## config.mk

```make
export PLATFORM = asap7
export DESIGN_NAME = clock_domain_import
export DESIGN_NICKNAME = d
export VERILOG_FILES = /design/src/rtl/clock_domain_import.sv
export SDC_FILE = /design/constraint.sdc
export NUM_CORES = 1
export LEC_CHECK = 0
export ABC_AREA = 1
export BUFFER_PORTS_ARGS = -buffer_cell BUFx2_ASAP7_75t_R
export CORE_ASPECT_RATIO = 1.25
export CORE_MARGIN = 1
export CORE_UTILIZATION = 23
export CORNER = TC
export DETAILED_ROUTE_END_ITERATION = 7
export PLACE_DENSITY = 0.47
export SYNTH_ARGS = -nofsm -noshare
export SYNTH_HDL_FRONTEND = slang
export SYNTH_SLANG_ARGS = --single-unit
export TNS_END_PERCENT = 5
```

## constraint.sdc

```tcl
# times in ps, capacitances in fF
create_clock -name clk -period 630 [get_ports clk]
set_clock_uncertainty 10 [all_clocks]
set_input_delay 0 -clock clk [delete_from_list [all_inputs] [get_ports clk]]
set_output_delay 0 -clock clk [all_outputs]
set_load 10 [all_outputs]
```

## src/rtl/clock_domain_import.sv

```systemverilog
// Destination side of a toggle req/ack clock-domain-crossing handshake.
// Captured words are queued in a small FIFO and offered on a valid/ready stream.
module clock_domain_import #(
  parameter int SIZE  = 8,
  parameter int DEPTH = 4
) (
  input  logic            clk,
  input  logic            rst,
  input  logic [SIZE-1:0] handshake_data,
  input  logic            handshake_req,
  output logic            handshake_ack,
  output logic [SIZE-1:0] data,
  output logic            stb,
  input  logic            ready
);

  localparam int PW = $clog2(DEPTH);
  localparam int CW = PW + 1;

  logic [1:0]      req_ff_q, req_ff_d;
  logic            ack_q, ack_d;
  logic [PW-1:0]   wr_ptr_q, wr_ptr_d;
  logic [PW-1:0]   rd_ptr_q, rd_ptr_d;
  logic [CW-1:0]   count_q, count_d;
  logic            stb_q, stb_d;
  logic [SIZE-1:0] data_q, data_d;
  logic [SIZE-1:0] mem [DEPTH];

  logic req_sync;
  logic full;
  logic pending;
  logic capture;
  logic pop;

  assign req_sync = req_ff_q[0];
  assign full     = (count_q == CW'(DEPTH));
  assign pending  = (req_sync != ack_q);
  assign capture  = pending && !full;
  assign pop      = stb_q && ready;

  always_comb begin
    req_ff_d = {handshake_req, req_ff_q[1]};
    ack_d    = capture ? req_sync : ack_q;
    wr_ptr_d = wr_ptr_q + PW'(capture);
    rd_ptr_d = rd_ptr_q + PW'(pop);

    count_d = count_q;
    case ({capture, pop})
      2'b10:   count_d = count_q + CW'(1);
      2'b01:   count_d = count_q - CW'(1);
      default: count_d = count_q;
    endcase

    // The new head may be the word being written this very cycle, so bypass memory.
    stb_d  = (count_d != '0);
    data_d = '0;
    if (count_d != '0) begin
      if (capture && (rd_ptr_d == wr_ptr_q)) begin
        data_d = handshake_data;
      end else begin
        data_d = mem[rd_ptr_d];
      end
    end
  end

  always_ff @(posedge clk or posedge rst) begin
    if (rst) begin
      req_ff_q <= '0;
      ack_q    <= 1'b0;
      wr_ptr_q <= '0;
      rd_ptr_q <= '0;
      count_q  <= '0;
      stb_q    <= 1'b0;
      data_q   <= '0;
    end else begin
      req_ff_q <= req_ff_d;
      ack_q    <= ack_d;
      wr_ptr_q <= wr_ptr_d;
      rd_ptr_q <= rd_ptr_d;
      count_q  <= count_d;
      stb_q    <= stb_d;
      data_q   <= data_d;
    end
  end

  always_ff @(posedge clk) begin
    if (capture) begin
      mem[wr_ptr_q] <= handshake_data;
    end
  end

  assign handshake_ack = ack_q;
  assign stb           = stb_q;
  assign data          = data_q;

endmodule

```

Word level (Yosys, flattened, before mapping)
Memories as Yosys holds them, arrays and structs flattened.
Cells that the tools add are included.
{"block": "op_classes", "n_addsub": 4, "n_eq_ne": 5, "muxes": 5, "n_reduce_logical": 5}
{"operator": "2-to-1 mux 8 bit", "n": 2}
{"operator": "one-hot mux 3 bit (2 select lines)", "n": 1}
{"operator": "adder 2 x 1 -> 2 bit", "n": 2}
{"operator": "adder 3 x 1 -> 3 bit, second input constant", "n": 1}
{"operator": "equality test 3 bit, second input constant", "n": 1}
{"operator": "logical AND 1 bit", "n": 3}
{"operator": "nonzero test 3 bit", "n": 1}
{"operator": "subtractor 3 x 1 -> 3 bit, second input constant", "n": 1}
{"operator": "equality test 2 x 1 -> 1 bit, second input constant", "n": 1}
{"operator": "equality test 2 bit", "n": 1}
{"operator": "equality test 2 bit, second input constant", "n": 1}
{"operator": "2-to-1 mux 1 bit", "n": 2}
{"operator": "logical NOT 1 bit", "n": 1}
{"operator": "inequality test 1 bit", "n": 1}
{"block": "word_totals", "register_bits": 19, "ram_bits": 32, "inputBits": 12, "out_inout_bits": 10, "elab_cells": 27, "mem_count": 1}
{"memory": "mem", "depth": 4, "width": 8, "rd": 1, "rd_ports_with_merged_regs": 0, "wr": 1, "line_no": "27", "text": "logic [SIZE-1:0] mem [DEPTH];"}

Longest topological paths before layout
Gate-level depths: netlist of the first run.
{"block": "logic_depth", "ltp_word": 7, "depth_mapped": 10, "mapped_depth_nobuf": 10}

Worst setup path after synthesis of the first run
No wires, ideal clock.
{"block": "synth_timing", "path_type": "register -> register", "from": "register count_q[0]", "to": "register data_q[0], in the netlist data[0]", "arrival_time_ps": 322.1, "path_slack_ps": 269.3, "path_stages_with_launch": 9, "synth_period_minus_slack_ps": 360.7, "cell_sequence": "DFFASRHQNx1 -> NAND2x1 -> NOR2x2 -> OAI21x1 -> FAx1 -> OAI21x1 -> NAND2x2 -> NOR2x2 -> AOI22x1"}
{"block": "synth_between", "elab_chain_cells": 7, "word_cells_on_any_way": 12}
{"element": "start, declared", "line_no": "24", "text": "logic [CW-1:0] count_q, count_d;"}
{"element": "start signal, assigned", "line_no": "80", "text": "count_q <= count_d;"}
{"element": "equality test 3 bit", "line_no": "36", "text": "assign full = (count_q == CW'(DEPTH));"}
{"element": "logical NOT 1 bit", "line_no": "38", "text": "assign capture = pending && !full;"}
{"element": "logical AND 1 bit", "line_no": "38"}
{"element": "equality test 2 x 1 -> 1 bit or equality test 2 bit (tied branches)", "line_no": "48", "text": "case ({capture, pop})"}
{"element": "one-hot mux 3 bit (2 select lines) (*)", "line_no": "48"}
{"element": "via count_d[1]", "line_no": "24"}
{"element": "nonzero test 3 bit (*)", "line_no": "57", "text": "if (count_d != '0) begin"}
{"element": "2-to-1 mux 8 bit (*)", "line_no": "57"}
{"element": "via data_d[0]", "line_no": "26", "text": "logic [SIZE-1:0] data_q, data_d;"}
{"element": "end signal, assigned", "line_no": "82", "text": "data_q <= data_d;"}
{"element": "end, declared", "line_no": "26"}
Mark *: on every way through the listed nets, which the timed path passes. The rest lies on a longest branch.
A chain may end at the register's enable or synchronous reset.

Worst setup path in the final report of the first run
{"block": "layout_timing", "from": "register rd_ptr_q[0]", "to": "register data_q[0], in the netlist data[0]"}
{"block": "layout_between", "elab_chain_cells": 5, "word_cells_on_any_way": 6}
{"element": "start, declared", "line_no": "23", "text": "logic [PW-1:0] rd_ptr_q, rd_ptr_d;"}
{"element": "start signal, assigned", "line_no": "79", "text": "rd_ptr_q <= rd_ptr_d;"}
{"element": "adder 2 x 1 -> 2 bit (*)", "line_no": "45", "text": "rd_ptr_d = rd_ptr_q + PW'(pop);"}
{"element": "branches (longest 2 deep; another with memory read (4 x 8 bit))"}
{"element": "2-to-1 mux 8 bit (*)", "line_no": "58", "text": "if (capture && (rd_ptr_d == wr_ptr_q)) begin"}
{"element": "2-to-1 mux 8 bit (*)", "line_no": "57"}
{"element": "via data_d[0]", "line_no": "26"}
Mark *: on every way through the listed nets, which the timed path passes.

==> results of run 1 <==
worst paths after layout:
kind / start / to / depth (start not counted)
max: rd_ptr_q[0]$_DFF_PP0_ / data[0]$_DFF_PP0_ / 6
min: rst / handshake_ack$_DFFE_PP0P_ / 4
max reg2reg: rd_ptr_q[0]$_DFF_PP0_ / data[0]$_DFF_PP0_ / 6
min reg2reg: req_ff_q[1]$_DFF_PP0_ / req_ff_q[0]$_DFF_PP0_ / 1
max in group asynchronous: rst / data[1]$_DFF_PP0_ / 4
min in group clk: handshake_data[7] / mem[1][7]$_DFFE_PP_ / 5
synth_stat cells, types with 2 or more instances:
| library cell | n |
|---|---|
| NAND3x1 | 15 |
| NOR3x1 | 17 |
| AOI21x1 | 22 |
| BUFx2 | 5 |
| BUFx3 | 7 |
| NAND2x1 | 22 |
| XOR2x2 | 3 |
| NAND2x2 | 8 |
| OAI21x1 | 25 |
| AOI22x1 | 8 |
| DFFHQNx1 | 32 |
| AND3x1 | 2 |
| AO21x1 | 33 |
| NOR2x2 | 7 |
| NOR2x1 | 34 |
| BUFx6f | 2 |
| INVx1 | 20 |
| DFFASRHQNx1 | 19 |
worst max-delay path: cells and delay by family, from the launching register on:
kind               cells  cell delay [ps]
and+or+nand+nor        3              126
DFF                    1               93
AOI/OAI and AO/OA      3              160
report_power, final:
group,total (uW),switching [uW],leakage (uW),internal [uW]
Sequential,214,44.9,0.0106,170
Clock,55.8,29.2,0.00114,26.6
Combinational,369,234,0.0213,135
Total,639,308,0.0330,331
metrics by stage:
stage / util, % / total power (uW)
after global placement: 25.9 / 573
after detailed placement: 26.0 / 578
after floorplan: - / 546
after global routing: 28.1 / 667
after CTS: 28.1 / 645
final: 28.1 / 639
cells by family after synthesis:
| family | count (synthesis) |
|---|---|
| AND/OR/NAND/NOR | 106 |
| AO/OA/AOI/OAI | 88 |
| flip-flops | 51 |
| buffers and inverters | 38 |
| XOR/XNOR | 4 |
| adder cells (fa/ha/maj) | 1 |
| other | 1 |
sequential cells by signal (all words and copies together) (netlist names):
name and count:
data 8, stb 1, count_q 3, handshake_ack 1, mem 32, req_ff_q 2, rd_ptr_q 2, wr_ptr_q 2
routing by layer:
layer | vias to the layer above | GRT usage [%]
M7 | - | 0
M6 | 0 | 0
M5 | 0 | 1.14
M1 | 1080 | -
M4 | 15 | 0.996
M2 | 1399 | 9.26
M3 | 69 | 8.51
cell type report:
type,count,area [um2]
tap,110,3.21
multi-input combinational,199,23.1
inverter,23,1.09
timing repair buffer,62,4.65
tie,19,0.831
clock buffer,8,0.933
sequential,51,16.5
fill,846,129
cell usage in the layout (no fill, tap or decap), drive strengths merged, types with 2 or more instances in the layout:
cell	netlist	routed
NOR3	18	18
NOR2	41	41
AOI22	8	8
OAI21	25	25
DFFASRHQN	19	19
TIEHI	1	19
DFFHQN	32	32
NAND3	15	15
XOR2	3	3
AOI21	22	22
INV	23	23
AND3	2	2
AO21	33	33
NAND2	30	30
BUF	15	70
==> flow_summary.json, run 1 <==
{
  "port_buffers": 21,
  "fp.dieH_um": 17.1,
  "path_class": "register to register",
  "wirelength_um": 771,
  "cp.arrival_ps": 442,
  "final.period_utilization_pct": 65.3,
  "synth_compound_area_share_pct": 22.6,
  "critPathMaxFanout": 17,
  "yosysTopAreaCellShare_pct": 22.2,
  "dpl_cell_area_um2": 46.5,
  "nNetsFinal": 374,
  "whs_ps": 0.291,
  "maxSlewViolCount": 0,
  "synth_xor_area_share_pct": 1.52,
  "vias_per_cell": 5.43,
  "dp_slack_ps": 216,
  "cts_buffers": 5,
  "netlist_top_cells_area": "DFFHQNx1, DFFASRHQNx1, NOR2x1, OAI21x1, AO21x1",
  "routabilityCongestion": 0.518,
  "hold_viol_final": 0,
  "dr.pass1.iters": 3,
  "setup_viol": 0,
  "synth-seq-cells": 51,
  "setup_ws_ps": 218,
  "cp_data_required_time_ps": 660,
  "dr_wl_m3_um": 400,
  "fin_tns_setup_ps": 0,
  "overflow": 0,
  "maxCapViolations": 0,
  "io_pins": 22,
  "synth_comb_area_leader": "simple AND/OR/NAND/NOR gates",
  "synth_largest_area_cell": "DFFHQNx1",
  "synth_cells": 289,
  "fmax_mhz": 2430,
  "slew_headroom_pct": 31.7,
  "rsz0062_at_grt": "false",
  "synthDistinctLibCells": 26,
  "remaining_drc_errors": 0,
  "p_leak_uw": 0.0330,
  "die_w_um": 14.1,
  "grt_pass1_wl_um": 1270,
  "ant_nets": 0,
  "hpwlAfterDp_um": 593,
  "syn_avg_cell_area_um2": 0.146,
  "drt_iter0_drc": 37,
  "final_layout_size_suffix_gt1_share_pct": 25.7,
  "placed_cells": 424,
  "grt_max_degree": 20,
  "tightest_slew_ps": 218,
  "start_util_pct": 23.6,
  "synth-seq-area-share_pct": 39.3,
  "cts_tree": "built",
  "clock_sinks": 51,
  "core_area_um2": 179,
  "antenna_cells": 0,
  "p_per_area_mw_per_mm2": 12700,
  "yosysWarningCount": 1,
  "highest_layer": "M5",
  "grt_pass1_vias": 2527,
  "rows": 55,
  "postCtsSetupRepairBufs": 0,
  "period_needed_ps": 412,
  "stdcell_area_um2": 50.3,
  "track_usage_pct": 4.11,
  "hold_buffers": 40,
  "ctsResizeCount": 0,
  "cts_max_path_buffers": 2,
  "peakVddDrop_mv": 2.26,
  "status": "completed",
  "hold_class": "primary input to asynchronous set/reset pin",
  "cp_cell_sequence": "OAI21x1 > NAND3x1 > AOI21x1 > NAND2x2 > NAND2x1 > AOI22x1",
  "cts.htree.levels": 2,
  "syn_area_um2": 42.1,
  "clk_latency_ps": 59,
  "m2_length_um": 319,
  "synthArstFlopShare_pct": 37.3,
  "cp-start-kind": "register",
  "crit_path_max_incr_delay_ps": 93,
  "routedWlPerCell_um": 1.63,
  "worstSetupEndpointType": "register",
  "fin_cells": 472,
  "dr_total_vias": 2563,
  "yosys.area_share.simple_pct": 30.1,
  "rrSetupSlack_ps": 218,
  "clockRootBuffer": "BUFx4",
  "clkTransAtPathRegs_ps": 27,
  "areaGrowthSynthToFinish_pct": 19.5,
  "dieArea_um2": 242,
  "slowest_stage": "DFFASRHQNx1",
  "wl_m4_um": 32,
  "synth-main-ff-cell": "DFFHQNx1",
  "synthAdderAreaFrac_pct": 0.485
}
No activity file was read; power rests on OpenSTA's default activity.
==> inputs of run 2 (changes only) <==
Settings changed: PLACE_DENSITY 0.47 to 0.48.
Clock period 630 ps to 336 ps, I/O delays scaled along.
==> flow_summary.json, run 2 (synthesis results as in run 1) <==
{
  "largest_reg_flops": 32,
  "seqPwrFrac_pct": 31.3,
  "clkPwrFrac_pct": 8.3,
  "comb_power_share_pct": 60.4,
  "whs_ps": -2.05,
  "wl_m4_um": 29,
  "cts_max_path_buffers": 2,
  "cp.arrival_ps": 353,
  "fillCellCount": 864,
  "critPathMaxFanout": 10,
  "rrSetupSlack_ps": 14,
  "stdcell_area_um2": 52.1,
  "worstSetupEndpointType": "register",
  "cts.htree.levels": 2,
  "hpwlAfterDp_um": 603,
  "m2_length_um": 342,
  "power_uw": 1240,
  "final_layout_size_suffix_gt1_share_pct": 29.8,
  "cp_cell_sequence": "XNOR2x2 > OAI21x1 > FAx1 > INVx1 > NAND2x1 > INVx1 > OAI21x1 > NAND2x2 > NAND2x1",
  "ant_nets": 0,
  "slowest_stage": "DFFASRHQNx1",
  "die_w_um": 14.1,
  "grt_pass1_vias": 2677,
  "maxCapViolations": 0,
  "port_buffers": 21,
  "p_per_area_mw_per_mm2": 23900,
  "regMostFlops": "mem",
  "p_leak_uw": 0.0355,
  "track_usage_pct": 4.43,
  "crit_path_max_incr_delay_ps": 74,
  "fmax_mhz": 3100,
  "path_class": "register to register",
  "dr_total_vias": 2695,
  "drt_iter0_drc": 40,
  "remaining_drc_errors": 0,
  "dr.pass1.iters": 2,
  "clock_sinks": 51,
  "power_switching_uw": 595,
  "io_pins": 22,
  "dr_wl_m3_um": 424,
  "peakVddDrop_mv": 4.53,
  "fp.dieH_um": 17.1,
  "cts_tree": "built",
  "dieArea_um2": 242,
  "dp_slack_ps": 8.14,
  "core_area_um2": 179,
  "vias_per_cell": 5.47,
  "setup_ws_ps": 13.6,
  "final_cell_mix": "BUFx2, NOR2x1, AO21x1, DFFHQNx1, OAI21x1",
  "setup_viol": 0,
  "grt_pass1_wl_um": 1350,
  "final.period_utilization_pct": 96.0,
  "clkTransAtPathRegs_ps": 30,
  "rsz0062_at_grt": "false",
  "cp-start-kind": "register",
  "wirelength_um": 815,
  "rows": 55,
  "hold_class": "primary input to asynchronous set/reset pin",
  "nNetsFinal": 395,
  "ctsResizeCount": 0,
  "tightest_slew_ps": 165,
  "placed_cells": 443,
  "failed_checks": "hold timing",
  "slew_headroom_pct": 48.5,
  "final_common_cell": "BUFx2",
  "hold_viol_final": 7,
  "areaGrowthSynthToFinish_pct": 23.6,
  "cp_data_required_time_ps": 367,
  "period_needed_ps": 322,
  "maxSlewViolCount": 0,
  "antenna_cells": 0,
  "overflow": 0,
  "routabilityCongestion": 0.518,
  "start_util_pct": 23.6,
  "grt_max_degree": 20,
  "netSwitchingFraction_pct": 47.9,
  "status": "finished, violations left",
  "routedWlPerCell_um": 1.65,
  "dpl_cell_area_um2": 48.1,
  "cts_buffers": 5,
  "fin_cells": 493,
  "intPower_uw": 647,
  "clk_latency_ps": 60,
  "clockRootBuffer": "BUFx4"
}
## run 2: cell types whose count changed in the layout (fill, tap and decap cells not counted)
| cell | before | now |
|---|---|---|
| BUFx6f | 0 | 1 |
| BUFx4f | 0 | 1 |
| BUFx10 | 1 | 0 |
| INVx4 | 1 | 2 |
| BUFx3 | 0 | 21 |
| BUFx2 | 62 | 61 |
| BUFx8 | 2 | 1 |
## run 2: final cells by class
type | count | area (um2) | area share [%]
clock buffer | 7 | 0.802 | 1.54
timing repair buffer | 83 | 6.43 | 12.4
tie | 19 | 0.831 | 1.60
multi-input combinational | 199 | 23.1 | 44.3
sequential | 51 | 16.5 | 31.8
tap | 110 | 3.21 | 6.16
inverter | 23 | 1.09 | 2.10
clock inverter | 1 | 0.0875 | 0.168
## run 2: worst max-delay path, delay by kind of cell, from the launching register on
family                   cells  cell delay (ps)
AO/OA/AOI/OAI                2               32
XOR/XNOR                     1               38
adder cells (fa/ha/maj)      1               34
buffers and inverters        2               37
flip-flops                   1               74
AND/OR/NAND/NOR              3               73
## run 2: per-layer routing
metal	GRT usage [%]	share of wire, %	up-vias
M1	-	-	1122
M5	1.35	2.3	0
M7	0	0	-
M6	0	0	0
M2	9.92	42	1497
M4	1.03	3.6	15
M3	9.17	52	61
## run 2: worst paths after layout
path                                        from                     to  cells after the start
min in group clk               handshake_data[4]    mem[0][4]$_DFFE_PP_                      5
min                                          rst  wr_ptr_q[0]$_DFF_PP0_                      4
max                        req_ff_q[0]$_DFF_PP0_          stb$_DFF_PP0_                      9
max reg2reg                req_ff_q[0]$_DFF_PP0_          stb$_DFF_PP0_                      9
min reg2reg                req_ff_q[1]$_DFF_PP0_  req_ff_q[0]$_DFF_PP0_                      1
max in group asynchronous                    rst      data[7]$_DFF_PP0_                      4
## run 2: power groups by stage
stage	registers [uW]	logic, uW	clock network [uW]
global placement	399	723	0
detailed placement	399	727	0
floorplan	394	629	0
CTS	391	753	106
global route	395	791	111
finish	389	750	103
## run 2: through the flow
stage | TNS, ps | utilization, %
4_1_cts | 0 | 29.0
3_5_place_dp | 0 | 26.9
5_1_grt | 0 | 29.1
3_3_place_gp | 0 | 26.9
2_1_floorplan | -179 | -
6_report | 0 | 29.1
## run 2: repair_timing
item,4_1_cts,5_1_grt
endpoints found under the hold margin,63,0
setup endpoints to repair,0,6
hold buffers,40,0
setup buffers,0,2
==> inputs of run 3 (changes only) <==
Settings changed: CORE_UTILIZATION 23 to 51, PLACE_DENSITY 0.48 to not set, PLACE_DENSITY_LB_ADDON set to 0.1.
==> flow_summary.json, run 3 (synthesis results as in run 1) <==
{
  "rows": 37,
  "dp_slack_ps": 13.9,
  "dr_total_vias": 2770,
  "io_pins": 22,
  "routedWlPerCell_um": 1.62,
  "nNetsFinal": 392,
  "p_leak_uw": 0.0353,
  "track_usage_pct": 7.77,
  "cts_max_path_buffers": 2,
  "netSwitchingFraction_pct": 47.6,
  "final_common_cell": "BUFx2",
  "critPathMaxFanout": 10,
  "wirelength_um": 737,
  "clock_sinks": 51,
  "clk_latency_ps": 59,
  "reg2reg_depth": 9,
  "tightest_slew_ps": 84.2,
  "overflow": 0,
  "cts_buffers": 5,
  "antenna_cells": 0,
  "remaining_drc_errors": 0,
  "cp.arrival_ps": 352,
  "r2r_end": "data[5]$_DFF_PP0_",
  "start_util_pct": 52.1,
  "startpoint": "handshake_ack$_DFFE_PP0P_",
  "hpwlAfterDp_um": 524,
  "dr.pass1.iters": 2,
  "grt_pass1_wl_um": 1210,
  "status": "completed",
  "path_class": "register to register",
  "maxSlewViolCount": 0,
  "period_needed_ps": 322,
  "fin_cells": 454,
  "multi_input_area_um2": 23.1,
  "port_buffers": 21,
  "largest_reg_flops": 32,
  "vias_per_cell": 6.10,
  "maxCapViolations": 0,
  "setup_ws_ps": 14.3,
  "final.period_utilization_pct": 95.7,
  "regMostFlops": "mem",
  "clkPwrFrac_pct": 8.9,
  "hold_class": "primary input to register",
  "cp-start-kind": "register",
  "cts_tree": "built",
  "crit_end": "data[5]$_DFF_PP0_",
  "placed_cells": 404,
  "clockRootBuffer": "BUFx2",
  "areaGrowthSynthToFinish_pct": 20.7,
  "power_switching_uw": 589,
  "routabilityCongestion": 0.525,
  "cp_data_required_time_ps": 366,
  "rrSetupSlack_ps": 14,
  "seqPwrFrac_pct": 31.6,
  "cts.htree.levels": 2,
  "fp.dieH_um": 12.2,
  "setup_viol": 0,
  "hold_viol_final": 0,
  "ant_nets": 0,
  "fillCellCount": 458,
  "worstSetupEndpointType": "register",
  "slew_headroom_pct": 73.7,
  "rsz0062_at_grt": "false",
  "grt_pass1_vias": 2646,
  "die_w_um": 10.1,
  "comb_power_share_pct": 59.5,
  "ff_latch_area_um2": 16.5,
  "fmax_mhz": 3110,
  "power_uw": 1240,
  "peakVddDrop_mv": 5.20,
  "clkTransAtPathRegs_ps": 46,
  "r2r_start": "handshake_ack$_DFFE_PP0P_",
  "core_area_um2": 80.9,
  "drt_iter0_drc": 22,
  "final_layout_size_suffix_gt1_share_pct": 29.2,
  "final_cell_mix": "BUFx2, NOR2x1, AO21x1, DFFHQNx1, OAI21x1",
  "dieArea_um2": 123,
  "intPower_uw": 648,
  "grt_max_degree": 20,
  "p_per_area_mw_per_mm2": 24300
}
-- run 3: cell types whose count changed in the layout (fill, tap and decap cells not counted), sizes merged --
cell | before | now
BUF | 90 | 88
INV | 24 | 23
-- run 3: layout make-up --
type	instances	share of cell area [%]
Multi-Input combinational cell	199	45.4
Sequential cell	51	32.5
Timing Repair Buffer	80	12.2
Tap cell	74	4.24
Inverter	23	2.15
Clock buffer	8	1.92
Tie cell	19	1.63
-- run 3: metal layers --
metal	wire, um	part of all wire, %	global-route usage (%)
M7	0	0	0
M6	0	0	0
M5	19	2.6	2.27
M4	33	4.5	1.92
M3	398	54	16.6
M2	286	39	17.0
-- run 3: critical path, stage by stage (launching register included) --
cell and delay, ps:
DFFASRHQNx1 72, XNOR2x2 41, OAI21x1 17, FAx1 34, INVx1 24, NAND2x1 24, INVx1 13, OAI21x1 18
NAND2x2 26, AOI22x1 21
-- run 3: repair_timing --
item | 4_1_cts | 5_1_grt
endpoints found under the hold margin | 64 | 0
setup buffers | 0 | 0
setup endpoints to repair | 0 | 3
gates resized for setup | 0 | 0
hold buffers | 42 | 0
-- run 3: power by group through the flow --
stage               clock, uW  combinational [uW]  sequential [uW]
floorplan                   0                 629              394
global placement            0                 706              399
detailed placement          0                 710              401
CTS                       111                 738              392
global route              116                 769              398
finish                    110                 736              391
-- run 3: worst min path at each step --
stage | startpoint | end | slack (ps) | cells after the start
finish | handshake_data[1] | mem[3][1]$_DFFE_PP_ | 4 | 5
global route | handshake_data[0] | mem[3][0]$_DFFE_PP_ | 0.5 | 5
CTS | handshake_data[4] | mem[1][4]$_DFFE_PP_ | 2 | 5
detailed placement | handshake_req | req_ff_q[1]$_DFF_PP0_ | -4 | 1
global placement | handshake_req | req_ff_q[1]$_DFF_PP0_ | -4 | 1
floorplan | handshake_req | req_ff_q[1]$_DFF_PP0_ | -20 | 0
-- run 3: per-stage QoR --
step                setup TNS, ps  util (%)  area, um2  hold slack [ps]
finish                          0      62.8       50.9             3.99
global route                    0      62.8       50.9            0.479
CTS                             0      62.8       50.9             2.27
detailed placement              0      57.9       46.8            -4.29
global placement                0      57.9       46.8            -4.47
floorplan                    -179         -       42.9            -20.4
